--- src/rtl/mem_miss_ctrl.sv ---
// mem_miss_ctrl: shares one line-wide memory port among NCH cache miss channels.
// A round-robin arbiter grants one channel at a time. A dirty victim is written back
// first (WB), then the missing line is read (FILL), then a one-cycle done pulse
// returns the line to the owner (DONE). All outputs are registered.
//
// Ports:
//   clk, rst_n         clock; asynchronous active-low reset
//   req[NCH]           per-channel miss request (level, held until done)
//   miss_addr          per-channel miss address, channel k at [k*ADDR_W +: ADDR_W]
//   wb_en[NCH]         per-channel dirty-victim flag, sampled at grant
//   wb_addr, wb_data   per-channel victim address / line
//   done[NCH]          one-hot fill-complete pulse
//   fill_data          fill line, valid while done is high, held otherwise
//   busy               high whenever a transaction is in progress
//   mem_addr, mem_re, mem_we, mem_wdata, mem_rdata, mem_rdy   unified memory port
module mem_miss_ctrl #(
    parameter int NCH    = 2,
    parameter int ADDR_W = 16,
    parameter int LINE_W = 64
) (
    input  logic                   clk,
    input  logic                   rst_n,
    input  logic [NCH-1:0]         req,
    input  logic [NCH*ADDR_W-1:0]  miss_addr,
    input  logic [NCH-1:0]         wb_en,
    input  logic [NCH*ADDR_W-1:0]  wb_addr,
    input  logic [NCH*LINE_W-1:0]  wb_data,
    output logic [NCH-1:0]         done,
    output logic [LINE_W-1:0]      fill_data,
    output logic                   busy,
    output logic [ADDR_W-1:0]      mem_addr,
    output logic                   mem_re,
    output logic                   mem_we,
    output logic [LINE_W-1:0]      mem_wdata,
    input  logic [LINE_W-1:0]      mem_rdata,
    input  logic                   mem_rdy
);

    localparam int OFF = $clog2(LINE_W / 16);
    localparam int PW  = (NCH > 1) ? $clog2(NCH) : 1;
    // Clears the word-offset bits so every access is line aligned.
    localparam logic [ADDR_W-1:0] ALIGN_MASK = {ADDR_W{1'b1}} << OFF;

    typedef enum logic [1:0] {
        StIdle,
        StWb,
        StFill,
        StDone
    } state_e;

    state_e            state_q;
    logic [PW-1:0]     owner_q;
    logic [PW-1:0]     ptr_q;
    logic [ADDR_W-1:0] miss_q;

    logic              gnt_any;
    logic [PW-1:0]     gnt_idx;
    logic [PW-1:0]     ptr_next;
    logic [ADDR_W-1:0] sel_miss;
    logic [ADDR_W-1:0] sel_wb_addr;
    logic [LINE_W-1:0] sel_wb_data;

    // Round-robin search: first requesting channel at or after the pointer, wrapping.
    always_comb begin
        gnt_any = 1'b0;
        gnt_idx = '0;
        for (int i = 0; i < NCH; i++) begin
            if (!gnt_any && req[(int'(ptr_q) + i) % NCH]) begin
                gnt_any = 1'b1;
                gnt_idx = PW'((int'(ptr_q) + i) % NCH);
            end
        end
    end

    always_comb begin
        ptr_next    = (int'(gnt_idx) == NCH - 1) ? '0 : gnt_idx + 1'b1;
        sel_miss    = miss_addr[int'(gnt_idx) * ADDR_W +: ADDR_W];
        sel_wb_addr = wb_addr[int'(gnt_idx) * ADDR_W +: ADDR_W];
        sel_wb_data = wb_data[int'(gnt_idx) * LINE_W +: LINE_W];
    end

    // Single FSM; every output is a register updated alongside the state.
    // mem_addr / mem_wdata double as the latched victim address / line during WB.
    always_ff @(posedge clk or negedge rst_n) begin
        if (!rst_n) begin
            state_q   <= StIdle;
            owner_q   <= '0;
            ptr_q     <= '0;
            miss_q    <= '0;
            busy      <= 1'b0;
            done      <= '0;
            fill_data <= '0;
            mem_addr  <= '0;
            mem_re    <= 1'b0;
            mem_we    <= 1'b0;
            mem_wdata <= '0;
        end else begin
            unique case (state_q)
                StIdle: begin
                    if (gnt_any) begin
                        owner_q <= gnt_idx;
                        ptr_q   <= ptr_next;
                        miss_q  <= sel_miss & ALIGN_MASK;
                        busy    <= 1'b1;
                        if (wb_en[gnt_idx]) begin
                            state_q   <= StWb;
                            mem_we    <= 1'b1;
                            mem_addr  <= sel_wb_addr & ALIGN_MASK;
                            mem_wdata <= sel_wb_data;
                        end else begin
                            state_q  <= StFill;
                            mem_re   <= 1'b1;
                            mem_addr <= sel_miss & ALIGN_MASK;
                        end
                    end
                end
                StWb: begin
                    if (mem_rdy) begin
                        state_q  <= StFill;
                        mem_we   <= 1'b0;
                        mem_re   <= 1'b1;
                        mem_addr <= miss_q;
                    end
                end
                StFill: begin
                    if (mem_rdy) begin
                        state_q        <= StDone;
                        mem_re         <= 1'b0;
                        fill_data      <= mem_rdata;
                        done[owner_q]  <= 1'b1;
                    end
                end
                StDone: begin
                    state_q <= StIdle;
                    done    <= '0;
                    busy    <= 1'b0;
                end
                default: begin
                    state_q <= StIdle;
                end
            endcase
        end
    end

endmodule
--- config.mk ---
export PLATFORM = asap7
export DESIGN_NAME = mem_miss_ctrl
export DESIGN_NICKNAME = d
export VERILOG_FILES = /design/src/rtl/mem_miss_ctrl.sv
export SDC_FILE = /design/constraint.sdc
export NUM_CORES = 1
export LEC_CHECK = 0
export ABC_AREA = 1
export BUFFER_PORTS_ARGS = -buffer_cell BUFx3_ASAP7_75t_R
export CELL_PAD_IN_SITES_DETAIL_PLACEMENT = 1
export CELL_PAD_IN_SITES_GLOBAL_PLACEMENT = 1
export CORE_MARGIN = 1
export CORE_UTILIZATION = 25
export CORNER = BC
export CTS_CLUSTER_SIZE = 10
export DETAILED_ROUTE_END_ITERATION = 8
export PLACE_DENSITY = 0.63
export SETUP_SLACK_MARGIN = 2.0
export SLEW_MARGIN = 20
export SYNTH_ARGS = -nofsm -noshare
export SYNTH_HDL_FRONTEND = slang
export SYNTH_SLANG_ARGS = --single-unit
--- constraint.sdc ---
# times in ps, capacitances in fF
create_clock -name clk -period 465 [get_ports clk]
set_input_delay 93 -clock clk [delete_from_list [all_inputs] [get_ports clk]]
set_output_delay 93 -clock clk [all_outputs]
set_load 5 [all_outputs]
==> flow_summary_export.csv, run 1 <==
group,metric,value,unit
place,dp_slack,116,ps
die,pin_count,412,
cells_and_area,final_util,0.343,
die,core_region_area,553,um^2
critical_path,worst_setup_path_start_kind,"register",
critical_path,crit_type,"register to register",
cells_and_area,diodes,0,
clocking,cts_max_path_buffers,2,
route,wl_per_cell,2.43,um
synth,synth_area,139,um^2
timing,setup_ws,157,ps
die,dieArea,654,um^2
timing,rsz0062_at_grt,"false",
clocking,ctsHoldBuffers,0,
critical_path,crit_path_max_fanout,74,
min_path,hp-class,"input port to asynchronous set/reset pin",
synth,seq_area_frac_synth,0.450,
power,combPwrFrac,0.560,
die,initial_core_util,0.251,
timing,fmaxAchievable,3.25,GHz
route,m4_length,515,um
timing,timing.slew.headroom,0.0977,
synth,yosysTopAreaCellShare,0.450,
critical_path,r2r_cells,5,
place,place.gp.congestion,0.555,
global_route,grt_max_degree,82,
cells_and_area,area_delta_synth_final,36.5,%
route,wl,4310,um
cells_and_area,layout_common_cells,"410 x BUFx3, 196 x INVx1, 195 x AO21x1, 165 x DFFASRHQNx1, 165 x TIEHIx1",
power,p_switching,1.60,mW
power,seqPwrFrac,0.269,
synth,synth_area_leaders,"DFFASRHQNx1 45%, AO21x1 12%, AND3x1 8.1%",
clocking,clk_latency,61,ps
route,drc,0,
timing,setup_viol,0,
clocking,postCtsResizedCells,0,
critical_path,reg2reg_to,"mem_wdata[50]",
place,port_buffers,401,
critical_path,r2r_start,"ptr_q",
power,leakage,95.9,nW
die,die_width,25.6,um
cells_and_area,final_nets,1848,
power,intPower,2.24,mW
power,cellPowerDensity,20200,nW/um^2
critical_path,endpoint_kind,"register",
clocking,htree_levels,4,
place,dp.cells,1740,
die,chipHeight,25.6,um
synth,yosys_warnings,1,
clocking,postCtsSetupBuffers,0,
place,hpwlAfterDp,3170,um
clocking,cts_tree,"built",
clocking,path_clk_slew,11,ps
run,maxCapViolCount,0,
power,clock_power_share,0.171,
synth,yosys.area.top_type,"DFFASRHQNx1",
critical_path,worst_ep_arrival_time,353,ps
global_route,grt_pass1_vias,11200,
outcome,outcome,"completed",
timing,fin_setup_tns,0,ps
timing,fin_crit,308,ps
route,dr.pass1.iters,4,
cells_and_area,final_common_cell,"BUFx3",
route,dr_total_vias,11500,
synth,avgSynthCellArea,0.130,um^2
power,finalPower,3.83,mW
cells_and_area,drive_gt1_frac,0.347,
clocking,cts_sinks,165,
clocking,cts_buffers,17,
synth,yosysUniqueCellTypes,23,
power,switching_share,0.417,
die,fp-row-count,87,
clocking,cts-root-buf,"BUFx8",
timing,worst_pin_slew,289,ps
cells_and_area,fill_cells,3253,
route,ant_nets,0,
cells_and_area,fin_cells,1772,
route,viasPerCell,6.49,
global_route,grt_pass1_wl,6410,um
critical_path,reg2reg_slack,157,ps
power,vdd_drop_max,4240,uV
global_route,overflow,0,
synth,syn_inst,1070,
global_route,track_usage,0.0795,
route,drt-initial-drc-count,203,
timing,hold_violations,0,
route,wl_m2,1670,um
timing,period_share,0.662,
synth,synth_seq_cells,165,
critical_path,crit_required,510,ps
timing,fin_skew,3.95,ps
route,route.m3.wl,1820,um
timing,finalMaxSlewViolations,0,
[worst max-delay path by stage]
stage / startpoint / end / slack, ps
6_report: ptr_q / mem_wdata[50] / 157
5_1_grt: ptr_q / mem_wdata[33] / 155
4_1_cts: ptr_q / mem_wdata[55] / 176
3_5_place_dp: req[1] / mem_wdata[19] / 116
3_3_place_gp: req[1] / mem_wdata[27] / 115
2_1_floorplan: req[1] / mem_wdata[0] / 211
[final cells by class]
cell class              count  area [um^2]  share of cell area
flip-flops and latches    165         62.5               0.330
clock inverters            12         2.33              0.0123
clock buffers              20         5.95              0.0314
tie cells                 167         7.30              0.0385
well taps                 174         5.07              0.0267
repair buffers            417         36.9               0.194
multi-input cells         616         60.7               0.320
inverters                 201         8.88              0.0468
[flip-flops by register name (all words and copies together), names as in the netlist]
| register | flops |
|---|---|
| fill_data | 64 |
| mem_wdata | 64 |
| mem_addr | 14 |
| miss_q | 14 |
| done | 2 |
| state_q | 2 |
| busy | 1 |
| mem_re | 1 |
| mem_we | 1 |
| owner_q | 1 |
| ptr_q | 1 |
[cell families (layout without fill, tap and decap cells)]
kind of cell / after synthesis / after routing / synth area share
compound gates: 339 / 339 / 0.237
flops: 165 / 165 / 0.450
buf+inv: 287 / 650 / 0.113
simple gates: 277 / 277 / 0.199
other cells: 2 / 167 / 0.000629
[Yosys cell counts, drive strengths merged]
cell and instances:
AND2 30, AND3 129, AO21 195, AO32 2
AOI21 16, BUF 86, DFFASRHQN 165, INV 201
NAND2 52, NAND3 30, NOR2 21, NOR3 14
OA21 64, OAI21 61, OAI22 1, OR2 1
TIEHI 1, TIELO 1
[power by group through the flow]
stage	Combinational [mW]	Sequential, mW	Clock (mW)
2_1_floorplan	1.58	1.03	0
3_3_place_gp	2.15	1.04	0
3_5_place_dp	2.15	1.04	0
4_1_cts	2.16	1.03	0.670
5_1_grt	2.24	1.04	0.689
6_report	2.14	1.03	0.657
[worst max-delay path: stages, from the launching register on]
cell	delay, ps
DFFASRHQNx1	50
NAND2x2	57
BUFx6f	32
AND3x1	41
AO21x1	14
OA21x2	16
[stage by stage]
| stage | instance area, um^2 | hold slack, ps |
|---|---|---|
| 6_report | 190 | 39.9 |
| 5_1_grt | 190 | 38.2 |
| 4_1_cts | 190 | 41.4 |
| 3_5_place_dp | 181 | 41.2 |
| 3_3_place_gp | 181 | 40.4 |
| 2_1_floorplan | 146 | 38.2 |
[per-layer routing]
metal / share of wire / vias up / track usage
M6: 0 / 4 / 0
M3: 0.42 / 660 / 0.141
M1: - / 4312 / -
M2: 0.39 / 6284 / 0.175
M5: 0.070 / 4 / 0.0339
M4: 0.12 / 238 / 0.0455
M7: 0 / - / 0
Note: power is estimated with default switching activity, not from simulation.
==> inputs of run 2 (changes only) <==
clock period = 300 ps   (was 465 ps; I/O delays follow)
==> run 2 against run 1 <==
  * First-iteration DRC count grew 18%
  * Die area is the same
  * Final cell count grew 0.79%
  * Hold slack lost 25 ps
  * Count of clock-buffer cells in the layout grew 1
  * Largest cell class unchanged
==> flow_summary_export.csv, run 2 (synthesis gave the netlist of run 1 again) <==
group,metric,value,unit
outcome,outcome,"completed",
place,port_buffers,401,
clocking,cts-root-buf,"BUFx8",
timing,fin_setup_tns,0,ps
timing,period_share,0.863,
global_route,track_usage,0.0798,
die,dieArea,654,um^2
critical_path,crit_type,"register to register",
cells_and_area,final_nets,1863,
critical_path,worst_ep_arrival_time,313,ps
critical_path,endpoint_kind,"register",
route,dr_total_vias,11600,
timing,hold_violations,0,
critical_path,worst_setup_path_start_kind,"register",
clocking,ctsHoldBuffers,0,
die,pin_count,412,
global_route,grt_max_degree,82,
route,route.m3.wl,1830,um
timing,fin_skew,5.90,ps
timing,setup_viol,0,
route,m4_length,505,um
global_route,overflow,0,
timing,fmaxAchievable,3.86,GHz
die,fp-row-count,87,
route,drc,0,
cells_and_area,multi_input_area,60.7,um^2
power,leakage,97.6,nW
route,wl_per_cell,2.41,um
clocking,cts_tree,"built",
clocking,path_clk_slew,11,ps
cells_and_area,final_util,0.345,
route,dr.pass1.iters,4,
clocking,postCtsResizedCells,0,
place,dp_slack,50.9,ps
die,chipHeight,25.6,um
cells_and_area,reg.largest.list,"fill_data x64, mem_wdata x64",
global_route,grt_pass1_wl,6380,um
critical_path,reg2reg_slack,41,ps
global_route,grt_pass1_vias,11200,
route,ant_nets,0,
critical_path,cp_slowest_stage_delay,63,ps
clocking,clk_latency,60,ps
route,wl_m2,1680,um
cells_and_area,final_common_cell,"BUFx3",
clocking,htree_levels,4,
route,wl,4310,um
run,maxCapViolCount,0,
cells_and_area,layout_common_cells,"420 x BUFx3, 196 x INVx1, 195 x AO21x1, 165 x DFFASRHQNx1, 165 x TIEHIx1",
critical_path,crit_path_max_fanout,65,
die,initial_core_util,0.251,
timing,finalMaxSlewViolations,0,
route,drt-initial-drc-count,240,
timing,rsz0062_at_grt,"false",
cells_and_area,diodes,0,
timing,fin_crit,259,ps
critical_path,crit_required,354,ps
min_path,hp-class,"input port to asynchronous set/reset pin",
cells_and_area,register_area,62.5,um^2
route,viasPerCell,6.50,
timing,fin_worst_hold_slack,14.6,ps
power,cellPowerDensity,31200,nW/um^2
cells_and_area,fill_cells,3295,
clocking,cts_max_path_buffers,2,
die,core_region_area,553,um^2
power,vdd_drop_max,8520,uV
timing,timing.slew.headroom,0.420,
place,hpwlAfterDp,3250,um
critical_path,critPathSlowestCell,"DFFASRHQNx1",
timing,worst_pin_slew,186,ps
die,die_width,25.6,um
place,place.gp.congestion,0.560,
cells_and_area,area_delta_synth_final,37.4,%
critical_path,path_cells,"NAND2x2 -> NOR2x2 -> BUFx6f -> BUFx16f -> AO21x1 -> OA21x2",
clocking,cts_buffers,17,
clocking,cts_sinks,165,
clocking,postCtsSetupBuffers,0,
timing,setup_ws,41.0,ps
cells_and_area,drive_gt1_frac,0.353,
[run 2: cell type report]
type	instances	share of cell area
inverter	201	0.0465
sequential	165	0.328
multi-input combinational	616	0.318
clock buffer	21	0.0318
timing repair buffer	432	0.203
tap	174	0.0266
tie	167	0.0383
clock inverter	10	0.00863
[run 2: worst max-delay path: cells and delay by family (launching register included)]
| kind | cells | cell delay, ps |
|---|---|---|
| DFF | 1 | 63 |
| AOI/OAI and AO/OA | 2 | 48 |
| buffers and inverters | 2 | 46 |
| and+or+nand+nor | 2 | 42 |
[run 2: through the flow]
step | instance area, um^2 | power [mW] | std cells
after global placement | 183 | 4.96 | 1754
after floorplan | 146 | 4.05 | 1235
after global routing | 191 | 6.17 | 1786
after CTS | 191 | 5.99 | 1785
after detailed placement | 183 | 4.98 | 1754
final | 191 | 5.95 | 1786
[run 2: power breakdown]
part	switching [mW]	leakage [nW]	internal [mW]	total, mW
combinational	1.92	71.3	1.43	3.35
clock	0.395	6.86	0.603	0.998
sequential	0.144	19.4	1.46	1.60
total	2.46	97.6	3.49	5.95
[run 2: per-layer routing]
| metal | share of wire | up-vias | track usage |
|---|---|---|---|
| M1 | - | 4341 | - |
| M2 | 0.39 | 6308 | 0.179 |
| M3 | 0.43 | 698 | 0.141 |
| M4 | 0.12 | 251 | 0.0437 |
| M5 | 0.067 | 4 | 0.0327 |
| M6 | 0 | 2 | 0 |
| M7 | 0 | - | 0 |
[run 2: final timing paths]
path,start,end,cells after the start
min,rst_n,fill_data[59],1
max in group asynchronous,rst_n,fill_data[21],2
min reg2reg,mem_re,mem_re,1
min in group clk,wb_data[28],mem_wdata[28],3
max reg2reg,state_q[1],mem_wdata[44],6
max,state_q[1],mem_wdata[44],6
==> inputs of run 3 (changes only) <==
GPL_TIMING_DRIVEN = 0   (was not set)
==> run 3 against run 2 <==
  * First-iteration DRC count is 23% lower
  * Total power is 1.5% higher
  * Non-clock buffer count is 56 higher
  * Critical path depth is 3 higher
  * Critical path type unchanged
  * Critical endpoint is now mem_wdata[52]
==> flow_summary_export.csv, run 3 (synthesis gave the netlist of run 1 again) <==
group,metric,value,unit
outcome,outcome,"completed",
global_route,grt_max_degree,67,
timing,rsz0062_at_grt,"false",
die,die_width,25.6,um
global_route,track_usage,0.0846,
route,wl_m2,1760,um
critical_path,crit_path_max_fanout,10,
cells_and_area,reg.largest.list,"fill_data x64, mem_wdata x64",
die,fp-row-count,87,
min_path,hp-class,"input port to asynchronous set/reset pin",
critical_path,path_cells,"BUFx3 -> NAND2x2 -> NOR2x1 -> INVx2 -> NOR2x1 -> INVx1 -> BUFx6f -> BUFx6f -> OA21x2",
clocking,clk_latency,62,ps
route,drt-initial-drc-count,184,
die,core_region_area,553,um^2
place,place.gp.congestion,0.579,
route,viasPerCell,6.38,
route,route.m3.wl,1970,um
die,chipHeight,25.6,um
clocking,cts_max_path_buffers,2,
die,initial_core_util,0.251,
power,finalPower,6.04,mW
place,hpwlAfterDp,3630,um
run,maxCapViolCount,0,
route,wl,4560,um
global_route,overflow,0,
timing,fin_setup_tns,0,ps
route,dr_total_vias,11800,
timing,finalMaxSlewViolations,0,
clocking,cts_sinks,165,
die,dieArea,654,um^2
clocking,htree_levels,4,
critical_path,crit_required,347,ps
timing,fin_crit,248,ps
cells_and_area,fill_cells,3345,
cells_and_area,final_common_cell,"BUFx3",
timing,fmaxAchievable,4.04,GHz
timing,timing.slew.headroom,0.466,
route,drc,0,
timing,hold_violations,0,
clocking,cts_tree,"built",
route,ant_nets,0,
critical_path,critical-path-top-delay-family,"buffers and inverters",
critical_path,cp_slowest_stage_delay,39,ps
critical_path,endpoint_kind,"register",
critical_path,worst_ep_arrival_time,294,ps
clocking,path_clk_slew,12,ps
global_route,grt_pass1_wl,6730,um
critical_path,crit_type,"register to register",
critical_path,r2r_start,"state_q[1]",
route,dr.pass1.iters,4,
global_route,grt_pass1_vias,11800,
power,leakage,100,nW
route,wl_per_cell,2.47,um
timing,setup_viol,0,
critical_path,crit_path_start,"state_q[1]",
power,vdd_drop_max,6650,uV
cells_and_area,diodes,0,
timing,period_share,0.826,
clocking,cts_buffers,17,
critical_path,critPathSlowestCell,"NOR2x1",
die,pin_count,412,
clocking,postCtsResizedCells,0,
place,port_buffers,399,
cells_and_area,final_nets,1919,
critical_path,worst_setup_path_start_kind,"register",
cells_and_area,layout_common_cells,"402 x BUFx3, 196 x INVx1, 195 x AO21x1, 165 x DFFASRHQNx1, 165 x TIEHIx1",
cells_and_area,area_delta_synth_final,40.9,%
clocking,cts-root-buf,"BUFx8",
critical_path,crit_buf_inv,5,
power,cellPowerDensity,30800,nW/um^2
cells_and_area,drive_gt1_frac,0.374,
route,m4_length,540,um
timing,worst_pin_slew,171,ps
timing,fin_skew,6.65,ps
## run 3: changes by cell type in the layout (fill, tap and decap cells not counted)
cell	delta
BUFx16f	+1
BUFx2	+76
BUFx3	-18
BUFx5	+1
BUFx6f	-4
BUFx8	-2
CKINVDCx6p67	+4
CKINVDCx8	+1
INVx5	-2
NAND2x1	+1
NAND2x2	-1
NOR2x1	+1
NOR2x2	-1
## run 3: per-stage QoR
step           hold WS (ps)   util  area, um^2  setup slack [ps]  cells
2_1_floorplan          38.2      -         146              79.5   1235
3_3_place_gp           40.1  0.337         186              34.6   1808
3_5_place_dp           40.4  0.338         187              33.6   1810
4_1_cts                10.9  0.354         196              46.2   1843
5_1_grt                10.8  0.354         196              34.8   1843
6_report               11.9  0.354         196              52.2   1843
## run 3: final timing paths
path / end / cells past startpoint / slack (ps)
worst min-delay path: fill_data[49] / 2 / 12
worst max register to register: mem_wdata[52] / 9 / 52
min in group clk: fill_data[12] / 3 / 17
max in group asynchronous: mem_wdata[60] / 3 / 176
worst max-delay path: mem_wdata[52] / 9 / 52
worst min register to register: mem_re / 1 / 40
## run 3: power breakdown
part / switching (mW) / internal, mW / total [mW]
logic: 1.96 / 1.46 / 3.42
clock network: 0.433 / 0.589 / 1.02
registers: 0.134 / 1.46 / 1.59
## run 3: final cells by class
cell class | count | area [um^2] | area share
Clock inverter | 13 | 3.16 | 0.0162
Tap cell | 174 | 5.07 | 0.0259
Inverter | 201 | 8.88 | 0.0453
Timing Repair Buffer | 402 | 35.6 | 0.182
Multi-Input combinational cell | 616 | 60.6 | 0.310
Buffer | 86 | 6.84 | 0.0349
Sequential cell | 165 | 62.5 | 0.319
Tie cell | 167 | 7.30 | 0.0373
Clock buffer | 19 | 5.72 | 0.0292
## run 3: timing repair
| item | 4_1_cts | 5_1_grt |
|---|---|---|
| hold buffers | 1 | 0 |
| setup buffers | 0 | 0 |
| hold endpoints to repair | 6 | 0 |
| endpoints found under the setup margin | 0 | 0 |
## run 3: metal layers
metal  up-vias  share of wire  global-route usage
M7           -              0                   0
M6           0              0                   0
M5           2          0.063              0.0327
M4         241           0.12              0.0496
M3         686           0.43               0.154
M2        6369           0.39               0.183
M1        4454              -                   -
